<file path="config.mk">
export PLATFORM = ihp-sg13g2
export DESIGN_NAME = bin_to_bcd_seq
export DESIGN_NICKNAME = d
export VERILOG_FILES = /design/src/rtl/bcd_pkg.sv /design/src/rtl/bcd_nibble_adj.sv /design/src/rtl/bin_to_bcd_seq.sv
export SDC_FILE = /design/constraint.sdc
export NUM_CORES = 1
export LEC_CHECK = 0
export ABC_AREA = 1
export BUFFER_PORTS_ARGS = -buffer_cell sg13g2_buf_2
export CAP_MARGIN = 5
export CORE_ASPECT_RATIO = 1.4
export CORE_MARGIN = 22
export CORE_UTILIZATION = 61
export DETAILED_ROUTE_END_ITERATION = 10
export HOLD_SLACK_MARGIN = 0.03
export PLACE_DENSITY = 0.92
export SETUP_SLACK_MARGIN = 0.1
export SLEW_MARGIN = 20
export SYNTH_ARGS = -nofsm -noshare
export SYNTH_HDL_FRONTEND = slang
export SYNTH_SLANG_ARGS = --single-unit
</file>
<file path="constraint.sdc">
create_clock -name clk -period 2.5 [get_ports clk]
set_clock_uncertainty 0.2 [all_clocks]
set_input_delay 0.5 -clock clk [delete_from_list [all_inputs] [get_ports clk]]
set_output_delay 0.5 -clock clk [all_outputs]
set_load 0.005 [all_outputs]
</file>
<file path="src/rtl/bcd_pkg.sv">
// Shared constants, state encoding and elaboration-time helpers for the
// sequential binary-to-BCD converter.
package bcd_pkg;

  localparam int         DIGIT_W     = 4;
  localparam logic [3:0] ADD3_THRESH = 4'd5;
  localparam logic [3:0] BCD_NINE    = 4'h9;

  typedef enum logic {
    IDLE = 1'b0,
    CONV = 1'b1
  } state_e;

  function automatic int unsigned pow10(input int unsigned n);
    int unsigned r;
    r = 1;
    for (int unsigned i = 0; i < n; i++) begin
      r = r * 10;
    end
    return r;
  endfunction

endpackage

</file>
<file path="src/rtl/bcd_nibble_adj.sv">
// Double-dabble correction for one BCD nibble: add 3 when the digit is 5 or
// more, so that the following left shift carries correctly into the next digit.
module bcd_nibble_adj
  import bcd_pkg::*;
(
  input  logic [DIGIT_W-1:0] nib_in,
  output logic [DIGIT_W-1:0] nib_out
);

  assign nib_out = (nib_in >= ADD3_THRESH) ? nib_in + DIGIT_W'(3) : nib_in;

endmodule

</file>
<file path="src/rtl/bin_to_bcd_seq.sv">
// Sequential double-dabble converter: BIN_W-bit binary in, DIGITS packed BCD
// digits out, one input bit per clock, saturating to all nines on overflow.
//
// state | meaning
// IDLE  | ready=1, waiting for start; last result held on bcd_out/overflow
// CONV  | shifting one binary bit per clock into the BCD accumulator
module bin_to_bcd_seq
  import bcd_pkg::*;
#(
  parameter int BIN_W  = 10,
  parameter int DIGITS = 3
) (
  input  logic                  clk,
  input  logic                  rst_n,
  input  logic                  start,
  input  logic [BIN_W-1:0]      bin_in,
  output logic                  ready,
  output logic                  valid,
  output logic [4*DIGITS-1:0]   bcd_out,
  output logic                  overflow
);

  localparam int                ACC_W    = DIGIT_W * DIGITS;
  localparam int                CNT_W    = $clog2(BIN_W + 1);
  localparam int unsigned       POW10_D  = pow10(DIGITS);
  localparam logic [CNT_W-1:0]  CNT_LAST = CNT_W'(BIN_W - 1);
  localparam logic [ACC_W-1:0]  SAT_VAL  = {DIGITS{BCD_NINE}};

  state_e             state_q, state_d;
  logic [BIN_W-1:0]   bin_q, bin_d;
  logic [ACC_W-1:0]   acc_q, acc_d;
  logic [CNT_W-1:0]   cnt_q, cnt_d;
  logic               ovf_lat_q, ovf_lat_d;
  logic [ACC_W-1:0]   bcd_q, bcd_d;
  logic               ovf_q, ovf_d;
  logic               valid_q, valid_d;

  logic [ACC_W-1:0]   acc_adj;
  logic [ACC_W-1:0]   acc_shift;
  logic               in_ovf;

  for (genvar g = 0; g < DIGITS; g++) begin : g_adj
    bcd_nibble_adj u_adj (
      .nib_in  (acc_q[g*DIGIT_W +: DIGIT_W]),
      .nib_out (acc_adj[g*DIGIT_W +: DIGIT_W])
    );
  end

  // Bits pushed out of the accumulator top are dropped; overflow saturation
  // hides any result that would have needed them.
  assign acc_shift = (acc_adj << 1) | ACC_W'(bin_q[BIN_W-1]);
  assign in_ovf    = (32'(bin_in) >= POW10_D);

  always_comb begin
    state_d   = state_q;
    bin_d     = bin_q;
    acc_d     = acc_q;
    cnt_d     = cnt_q;
    ovf_lat_d = ovf_lat_q;
    bcd_d     = bcd_q;
    ovf_d     = ovf_q;
    valid_d   = 1'b0;
    case (state_q)
      IDLE: begin
        if (start) begin
          state_d   = CONV;
          bin_d     = bin_in;
          acc_d     = '0;
          cnt_d     = '0;
          ovf_lat_d = in_ovf;
        end
      end
      CONV: begin
        acc_d = acc_shift;
        bin_d = bin_q << 1;
        cnt_d = cnt_q + CNT_W'(1);
        if (cnt_q == CNT_LAST) begin
          state_d = IDLE;
          bcd_d   = ovf_lat_q ? SAT_VAL : acc_shift;
          ovf_d   = ovf_lat_q;
          valid_d = 1'b1;
        end
      end
      default: state_d = IDLE;
    endcase
  end

  always_ff @(posedge clk) begin
    if (!rst_n) begin
      state_q   <= IDLE;
      bin_q     <= '0;
      acc_q     <= '0;
      cnt_q     <= '0;
      ovf_lat_q <= 1'b0;
      bcd_q     <= '0;
      ovf_q     <= 1'b0;
      valid_q   <= 1'b0;
    end else begin
      state_q   <= state_d;
      bin_q     <= bin_d;
      acc_q     <= acc_d;
      cnt_q     <= cnt_d;
      ovf_lat_q <= ovf_lat_d;
      bcd_q     <= bcd_d;
      ovf_q     <= ovf_d;
      valid_q   <= valid_d;
    end
  end

  assign ready    = (state_q == IDLE);
  assign valid    = valid_q;
  assign bcd_out  = bcd_q;
  assign overflow = ovf_q;

endmodule

</file>
==> results of run 1 <==
==> stage by stage <==
step / cells / hold WS, ns
3_5_place_dp: 304 / 0.0976
4_1_cts: 319 / 0.113
3_3_place_gp: 304 / 0.0916
5_1_grt: 319 / 0.136
2_1_floorplan: 273 / 0.0769
6_report: 319 / 0.107
==> metal layers <==
layer | global-route usage | part of all wire | up-vias
Metal5 | 0 | 0 | -
Metal2 | 0.202 | 0.56 | 799
Metal4 | 0.00136 | 0.060 | 0
Metal1 | - | - | 914
Metal3 | 0.0914 | 0.38 | 63
==> registers in the layout, indices dropped and copies added (netlist names) <==
| register | count |
|---|---|
| cnt_q | 4 |
| state_q | 1 |
| ovf_lat_q | 1 |
| bin_q | 10 |
| valid | 1 |
| acc_q | 12 |
| bcd_out | 12 |
| overflow | 1 |
==> power by group through the flow <==
stage          combinational, mW  sequential, mW  clock (mW)
5_1_grt                   0.0580           0.925       0.325
4_1_cts                   0.0492           0.925       0.300
3_3_place_gp              0.0470           0.936           0
3_5_place_dp              0.0485           0.937           0
2_1_floorplan             0.0335           0.935           0
6_report                  0.0509           0.925       0.294
==> logic make-up (layout without fill, tap and decap cells) <==
logic type / after synthesis / in the layout
AO/OA/AOI/OAI: 55 / 55
XOR/XNOR: 5 / 5
buffers and inverters: 42 / 88
flip-flops: 42 / 42
other: 1 / 42
AND/OR/NAND/NOR: 87 / 87
==> path summary, 6_finish.rpt <==
| check | startpoint | end | slack [ns] | cells past startpoint |
|---|---|---|---|---|
| min | bcd_out[10] | bcd_out[10] | 0.11 | 2 |
| min reg2reg | bcd_out[10] | bcd_out[10] | 0.11 | 2 |
| max | state_q | bcd_out[1] | 1.02 | 8 |
| max reg2reg | state_q | bcd_out[1] | 1.02 | 8 |
==> critical path, cell delays in order, from the launching register on <==
cell and delay (ns):
dfrbpq_1 0.23, nand2_2 0.08, inv_2 0.04, nand4_1 0.08, buf_1 0.18, nor2_2 0.13
buf_1 0.21, a22oi_1 0.12, nor2_1 0.08
==> cells in the mapped netlist (all sizes together) <==
master,number
tiehi,1
nor2,18
a22oi,16
nor3,6
buf,10
nand3,3
a21oi,30
and2,1
nand4,1
nand2,57
inv,32
o21ai,9
xnor2,5
nor4,1
dfrbpq,42
==> final cells by class <==
class / count / area, sq um / area share
Tie cell: 42 / 305 / 0.0706
Multi-Input combinational cell: 147 / 1270 / 0.294
Clock inverter: 6 / 32.7 / 0.00756
Clock buffer: 9 / 131 / 0.0302
Timing Repair Buffer: 41 / 347 / 0.0802
Sequential cell: 42 / 2060 / 0.476
Inverter: 32 / 180 / 0.0416
==> results.toml, run 1 <==
[grt]
grt_pass1_vias = 1759
grt_pass1_wl_mm = 10.9
grt.total_usage = 0.0692
grt_max_degree = 9
antenna_found_initial = 0
gr-total-overflow = 0

[synthesis]
ys_seq_area_frac = 0.570
yosys_register_bits = 42
ys_warn_count = 1
postSynthCellCount = 232
yosys.area_share.xor_xnor = 0.0201
synth_mux_area_frac = 0
netlist_area_sq_um = 3610
synth_area_leaders = "dfrbpq_1 57%, nand2_1 11%, a21oi_1 7.5%"
synth_cell_types = 20
synth_comb_area_leader = "simple AND/OR/NAND/NOR gates"
synth_compound_area_frac = 0.146
syn_area_per_cell_sq_um = 15.6
yosys.area_share.simple = 0.185
synth_top_area_cell = "dfrbpq_1"
synth.top_cell.area_share = 0.570

[sta]
grt_setup_unrepaired = "false"
min_period_over_period = 0.594
timing.fmax_mhz = 674
tightest_slew_ns = 0.208
finalCriticalPeriod_ns = 1.48
fin_tns_setup_ns = 0
slew_headroom = 0.917
setup_slack_ns = 1.02
hold_violations = 0
fanout_violations = 0
slew_violations = 0
setup_viol = 0

[clock_tree]
cts_tree = "built"
cts_buffer_depth = 2
cts.clk_slew.worst_paths_ns = 0.05
cts_root_buf = "buf_4"
clock_sinks = 42
htreeDepth = 3
cts-resized-gates = 0
postCtsHoldBufs = 0
cts_setup_buffers = 0
cts_made_buffers = 9
insertion_delay_ns = 0.22

[finish]
area_growth_pct = 19.7
layout-drive-gt1-share = 0.132
final_area_sq_um = 4320
antennaDiodeCount = 0
layout.nets = 328
utilization = 0.767
nFillCells = 250
final_common_cell = "nand2_1"
final_cell_mix = "55 x nand2_1, 42 x dfrbpq_1, 42 x tiehi"

[power_and_ir_drop]
irDropWorstVdd_mv = 2.54
p_seq_frac = 0.729
internal-power_mw = 1.07
p_leak_nw = 102
power_switching_mw = 0.195
p_total_mw = 1.27
switching_share = 0.153
clockPowerShare = 0.231
power_frac_comb = 0.040
power_density_nw_per_um2 = 294

[floorplanning]
core_area_sq_um = 5630
n_tap_cell = 0
dieArea_sq_um = 14700
die_y_um = 135
die_w_um = 109
initial_utilization = 0.641
rows = 23
num_io_pins = 28

[routing]
firstDrtPassIters = 4
drtAntennaViolNets = 0
drc = 0
routedWlPerCell_um = 21.0
metal2Wirelength_mm = 3.74
drtIter0Drc = 143
via_per_inst = 5.57
metal3WireLength_mm = 2.56
wl_metal4_um = 400
dr_total_vias = 1776
routed_wirelength_mm = 6.70

[job]
drv_cap = 0

[critical_path]
arrival_ns = 1.38
crit_fanout = 8
crit_path_end_kind = "flop"
cp.required_ns = 2.39
path_class = "reg2reg"
start_kind = "flop"

[min_path]
hold_class = "reg2reg"

[placed_design]
io_buffers = 27
dp_hpwl_mm = 5.19
postPlaceCellArea_sq_um = 4160
place.gp.congestion = 0.503
place_ws_ns = 0.880

[run_status]
status = "finished, final reports clean"
(Power assumes the default switching activity.)
==> run 2, diff against run 1 <==
--- a/config.mk
+++ b/config.mk
@@ -10,10 +10,10 @@
 export CAP_MARGIN = 5
 export CORE_ASPECT_RATIO = 1.4
 export CORE_MARGIN = 22
-export CORE_UTILIZATION = 61
+export CORE_UTILIZATION = 51
 export DETAILED_ROUTE_END_ITERATION = 10
 export HOLD_SLACK_MARGIN = 0.03
-export PLACE_DENSITY = 0.92
+export PLACE_DENSITY = 0.83
 export SETUP_SLACK_MARGIN = 0.1
 export SLEW_MARGIN = 20
 export SYNTH_ARGS = -nofsm -noshare
==> constraint.sdc (replaced) <==
create_clock -name clk -period 1.2 [get_ports clk]
set_clock_uncertainty 0.2 [all_clocks]
set_input_delay 0.24 -clock clk [delete_from_list [all_inputs] [get_ports clk]]
set_output_delay 0.24 -clock clk [all_outputs]
set_load 0.005 [all_outputs]
==> run 2 against run 1 <==
Compared with the run above:
- clock-buffer cell count is the same
- via count shrank 0.56%
- design area grew 10%
- clock power grew 110%
- worst hold slack lost 0.0051 ns
- power grew 110%
- flip-flop and latch count is the same
- combinational power grew to 2.9 times the previous value
- sequential share of layout area shrank 4.3 points
- global-route usage shrank 1.0 points
- die area grew 12%
- critical path type unchanged
==> results.toml, run 2 (synthesis results as in run 1) <==
[run_status]
status = "finished, final reports clean"

[routing]
wl_metal4_um = 138
firstDrtPassIters = 4
dr_total_vias = 1766
metal2Wirelength_mm = 4.23
drtAntennaViolNets = 0
drc = 0
drtIter0Drc = 89
routed_wirelength_mm = 6.74
via_per_inst = 5.10
routedWlPerCell_um = 19.5
metal3WireLength_mm = 2.38

[critical_path]
arrival_ns = 1.01
start_kind = "flop"
path_class = "reg2reg"
crit_fanout = 5
worstSetupEndpoint = "bcd_out[9]"
ff2ff_path_depth = 8
cp_top_family = "simple AND/OR/NAND/NOR gates"
startpoint = "state_q"
critPathSlowestCell = "dfrbpq_2"
cpPeakStageDelay_ns = 0.21
ff2ff_setup_slack_ns = 0.09
crit_buf_inv = 3
r2r_end = "bcd_out[9]"
worst-path-stages = 8
cp.required_ns = 1.10
worst_r2r_startpoint = "state_q"
path_cells = "nand2_2 > inv_2 > nand4_1 > buf_4 > nor2_2 > buf_2 > a22oi_1 > nor2_1"
crit_path_end_kind = "flop"

[sta]
finalCriticalPeriod_ns = 1.11
slew_headroom = 0.945
setup_viol = 0
slew_violations = 0
grt_setup_unrepaired = "true"
min_period_over_period = 0.924
tightest_slew_ns = 0.139
fanout_violations = 0
timing.fmax_mhz = 902
hold_violations = 0
whs_ns = 0.102

[grt]
grt_max_degree = 9
gr-total-overflow = 0
grt.total_usage = 0.0589
grt_pass1_vias = 1705
grt_pass1_wl_mm = 10.4
antenna_found_initial = 0

[floorplanning]
core_area_sq_um = 6930
die_y_um = 144
num_io_pins = 28
rows = 26
die_w_um = 115
dieArea_sq_um = 16500
n_tap_cell = 0
initial_utilization = 0.520

[clock_tree]
cts_made_buffers = 9
cts_tree = "built"
cts.clk_slew.worst_paths_ns = 0.04
clock_sinks = 42
cts_buffer_depth = 2
htreeDepth = 3
insertion_delay_ns = 0.22
cts_root_buf = "buf_4"

[finish]
final_common_cell = "nand2_1"
antennaDiodeCount = 0
fin_cells = 346
layout-drive-gt1-share = 0.228
final_cell_mix = "45 x nand2_1, 42 x tiehi, 39 x dfrbpq_1"
area_growth_pct = 31.8
layout.nets = 355

[job]
drv_cap = 0

[placed_design]
io_buffers = 27
dp_hpwl_mm = 4.90
place.gp.congestion = 0.491
dp.cells = 307

[power_and_ir_drop]
irDropWorstVdd_mv = 7.71
power_density_nw_per_um2 = 566
p_leak_nw = 165

[min_path]
hold_class = "reg2reg"
[run 2: cell count changes in the layout (fill, tap and decap cells not counted), sizes merged]
cell,delta
dlygate4sd3,+10
buf,+17
[run 2: metrics by stage]
step	power, mW	util	area, sq um	TNS [ns]	setup slack [ns]
5_1_grt	2.78	0.686	4760	0	0.0188
3_3_place_gp	2.05	0.606	4200	-0.0104	-0.0104
4_1_cts	2.69	0.668	4630	0	0.0832
3_5_place_dp	2.06	0.606	4200	-0.0536	-0.0536
6_report	2.69	0.686	4760	0	0.0911
2_1_floorplan	2.02	-	3910	0	0.0850
[run 2: final cells by class]
type,instances,area [sq um]
Clock buffer,9,131
Fill cell,321,2180
Tie cell,42,305
Sequential cell,42,2060
Multi-Input combinational cell,147,1340
Clock inverter,6,32.7
Inverter,32,200
Timing Repair Buffer,68,688
[run 2: worst reg2reg max path, delay by kind of cell, from the launching register on]
family,cells,stage delay (ns)
buf+inv,3,0.23
flops,1,0.21
simple gates,4,0.28
compound gates,1,0.07
[run 2: worst min path at each step]
stage	start	to	slack, ns	cells past startpoint
detailed placement	bcd_out[10]	bcd_out[10]	0.09	2
CTS	rst_n	bcd_out[11]	0.1	4
global placement	bcd_out[6]	bcd_out[6]	0.09	2
global route	rst_n	bcd_out[8]	0.1	4
floorplan	bin_q[9]	bcd_out[0]	0.08	2
finish	bcd_out[2]	bcd_out[2]	0.10	2
[run 2: metal layers]
layer   vias to the layer above  track usage  part of all wire
Metal1                      964            -                 -
Metal5                        -            0                 0
Metal4                        0            0             0.020
Metal2                      767        0.171              0.63
Metal3                       35       0.0764              0.35
[run 2: report_power, final]
group,internal [mW],switching (mW)
clock,0.291,0.320
sequential,1.92,0.0100
combinational,0.0641,0.0860
[run 2: what timing repair did]
| action | 4_1_cts | 5_1_grt |
|---|---|---|
| setup endpoints to repair | 30 | 40 |
| pin swaps | 3 | 7 |
| hold endpoints to repair | 10 | 0 |
| gates cloned | 0 | 0 |
| gates resized for setup | 12 | 22 |
| setup buffers | 7 | 7 |
| hold buffers | 10 | 0 |
==> run 3, diff against run 2 <==
--- a/config.mk
+++ b/config.mk
@@ -6,12 +6,12 @@
 export NUM_CORES = 1
 export LEC_CHECK = 0
 export ABC_AREA = 1
-export BUFFER_PORTS_ARGS = -buffer_cell sg13g2_buf_2
 export CAP_MARGIN = 5
 export CORE_ASPECT_RATIO = 1.4
 export CORE_MARGIN = 22
-export CORE_UTILIZATION = 51
+export CORE_UTILIZATION = 55
 export DETAILED_ROUTE_END_ITERATION = 10
+export DONT_BUFFER_PORTS = 1
 export HOLD_SLACK_MARGIN = 0.03
 export PLACE_DENSITY = 0.83
 export SETUP_SLACK_MARGIN = 0.1
==> run 3 against run 2 <==
Compared with the run above:
- flip-flop and latch count did not move
- maximum frequency fell by 6.9%
- largest cell class unchanged
- clock-buffer cell count did not move
- worst hold slack got worse by 0.066 ns
==> results.toml, run 3 (synthesis results as in run 1) <==
[power_and_ir_drop]
power_switching_mw = 0.426
p_total_mw = 2.71
power_density_nw_per_um2 = 571
p_seq_frac = 0.712
p_leak_nw = 141
switching_share = 0.157
irDropWorstVdd_mv = 5.46
clockPowerShare = 0.227
power_frac_comb = 0.061
internal-power_mw = 2.28

[routing]
dr_total_vias = 1805
firstDrtPassIters = 4
routed_wirelength_mm = 7.14
drtAntennaViolNets = 0
via_per_inst = 5.54
drc = 0
drtIter0Drc = 145
routedWlPerCell_um = 21.9

[floorplanning]
die_y_um = 140
core_area_sq_um = 6440
n_tap_cell = 0
dieArea_sq_um = 15700
die_w_um = 112
initial_utilization = 0.560
num_io_pins = 28
rows = 25

[critical_path]
path_cells = "nand2_2 > inv_2 > nand4_1 > buf_2 > nor2_2 > buf_2 > buf_8 > a21oi_1"
ff2ff_path_depth = 8
critical_path.most_common_cell = "buf_2"
path_class = "reg2reg"
cp.required_ns = 1.11
arrival_ns = 1.10
r2r_end = "bcd_out[0]"
crit_fanout = 7
ff2ff_setup_slack_ns = 0.009
start_kind = "flop"
cpPeakStageDelay_ns = 0.20
critPathSlowestCell = "dfrbpq_2"
worst_r2r_startpoint = "cnt_q[0]"
crit_path_end_kind = "flop"

[sta]
grt_setup_unrepaired = "true"
fin_tns_setup_ns = 0
fanout_violations = 0
setup_slack_ns = 0.00914
min_period_over_period = 0.992
tightest_slew_ns = 0.197
finalCriticalPeriod_ns = 1.19
slew_violations = 0
whs_ns = 0.0359
slew_headroom = 0.921
setup_viol = 0
timing.fmax_mhz = 840
hold_violations = 0

[placed_design]
place.gp.congestion = 0.501
dp_hpwl_mm = 4.80
io_buffers = 0
place_ws_ns = -0.0553

[grt]
gr-total-overflow = 0
grt_pass1_wl_mm = 10.5
antenna_found_initial = 0
grt_max_degree = 9
grt.total_usage = 0.0634
grt_pass1_vias = 1620

[finish]
layout.nets = 335
area_growth_pct = 31.4
layout-drive-gt1-share = 0.221
final_cell_mix = "42 x tiehi, 41 x nand2_1, 39 x dfrbpq_1"
antennaDiodeCount = 0
final_common_cell = "tiehi"

[clock_tree]
postCtsHoldBufs = 12
clock_sinks = 42
insertion_delay_ns = 0.23
cts_buffer_depth = 2
cts_tree = "built"
cts_made_buffers = 9
htreeDepth = 3
cts_root_buf = "buf_4"
cts.clk_slew.worst_paths_ns = 0.05

[min_path]
min_path_cells = 4
hold_class = "in2reg"
min_from = "start"
min_to = "bin_q[1]"

[job]
drv_cap = 0

[run_status]
status = "finished, final reports clean"
[run 3: stage by stage]
step	cell area, sq um	instances	utilization
2_1_floorplan	3910	273	-
4_1_cts	4410	312	0.684
6_report	4740	326	0.736
3_3_place_gp	3970	281	0.616
5_1_grt	4740	326	0.736
3_5_place_dp	3970	281	0.616
[run 3: timing repair]
item	4_1_cts	5_1_grt
endpoints found under the hold margin	26	2
setup buffers	4	14
resized for setup	12	47
endpoints found under the setup margin	37	34
pin swaps	4	20
[run 3: power by group through the flow]
stage | sequential (mW) | combinational, mW | clock, mW
floorplan | 1.95 | 0.0697 | 0
global placement | 1.95 | 0.0926 | 0
detailed placement | 1.95 | 0.0941 | 0
CTS | 1.93 | 0.128 | 0.624
global route | 1.93 | 0.180 | 0.674
finish | 1.93 | 0.166 | 0.615
[run 3: final cells by class]
cell class / instances / area [sq um]
inverters: 32 / 196
repair buffers: 48 / 593
multi-input cells: 147 / 1420
clock buffers: 9 / 131
fillers: 257 / 1700
clock inverters: 6 / 32.7
tie cells: 42 / 305
flip-flops and latches: 42 / 2060
[run 3: how the worst max path moves through the flow]
| stage | from | endpoint | slack, ns |
|---|---|---|---|
| after global routing | cnt_q[0] | bcd_out[9] | -0.02 |
| final | cnt_q[0] | bcd_out[0] | 0.009 |
| after floorplan | state_q | bcd_out[1] | 0.08 |
| after CTS | state_q | bcd_out[4] | 0.06 |
| after global placement | state_q | ovf_lat_q | -0.02 |
| after detailed placement | state_q | ovf_lat_q | -0.06 |
[run 3: metal layers]
metal   routed length [um]  part of all wire  track usage  up-vias
Metal4                 416             0.058            0        0
Metal1                   -                 -            -      932
Metal5                   0                 0            0        -
Metal3                2510              0.35       0.0758       64
Metal2                4220              0.59        0.192      809
[run 3: critical path, delay by kind of cell (launching register included)]
kind / cells / cell delay [ns]
and+or+nand+nor: 3 / 0.27
buffers and inverters: 4 / 0.34
DFF: 1 / 0.20
AOI/OAI and AO/OA: 1 / 0.05
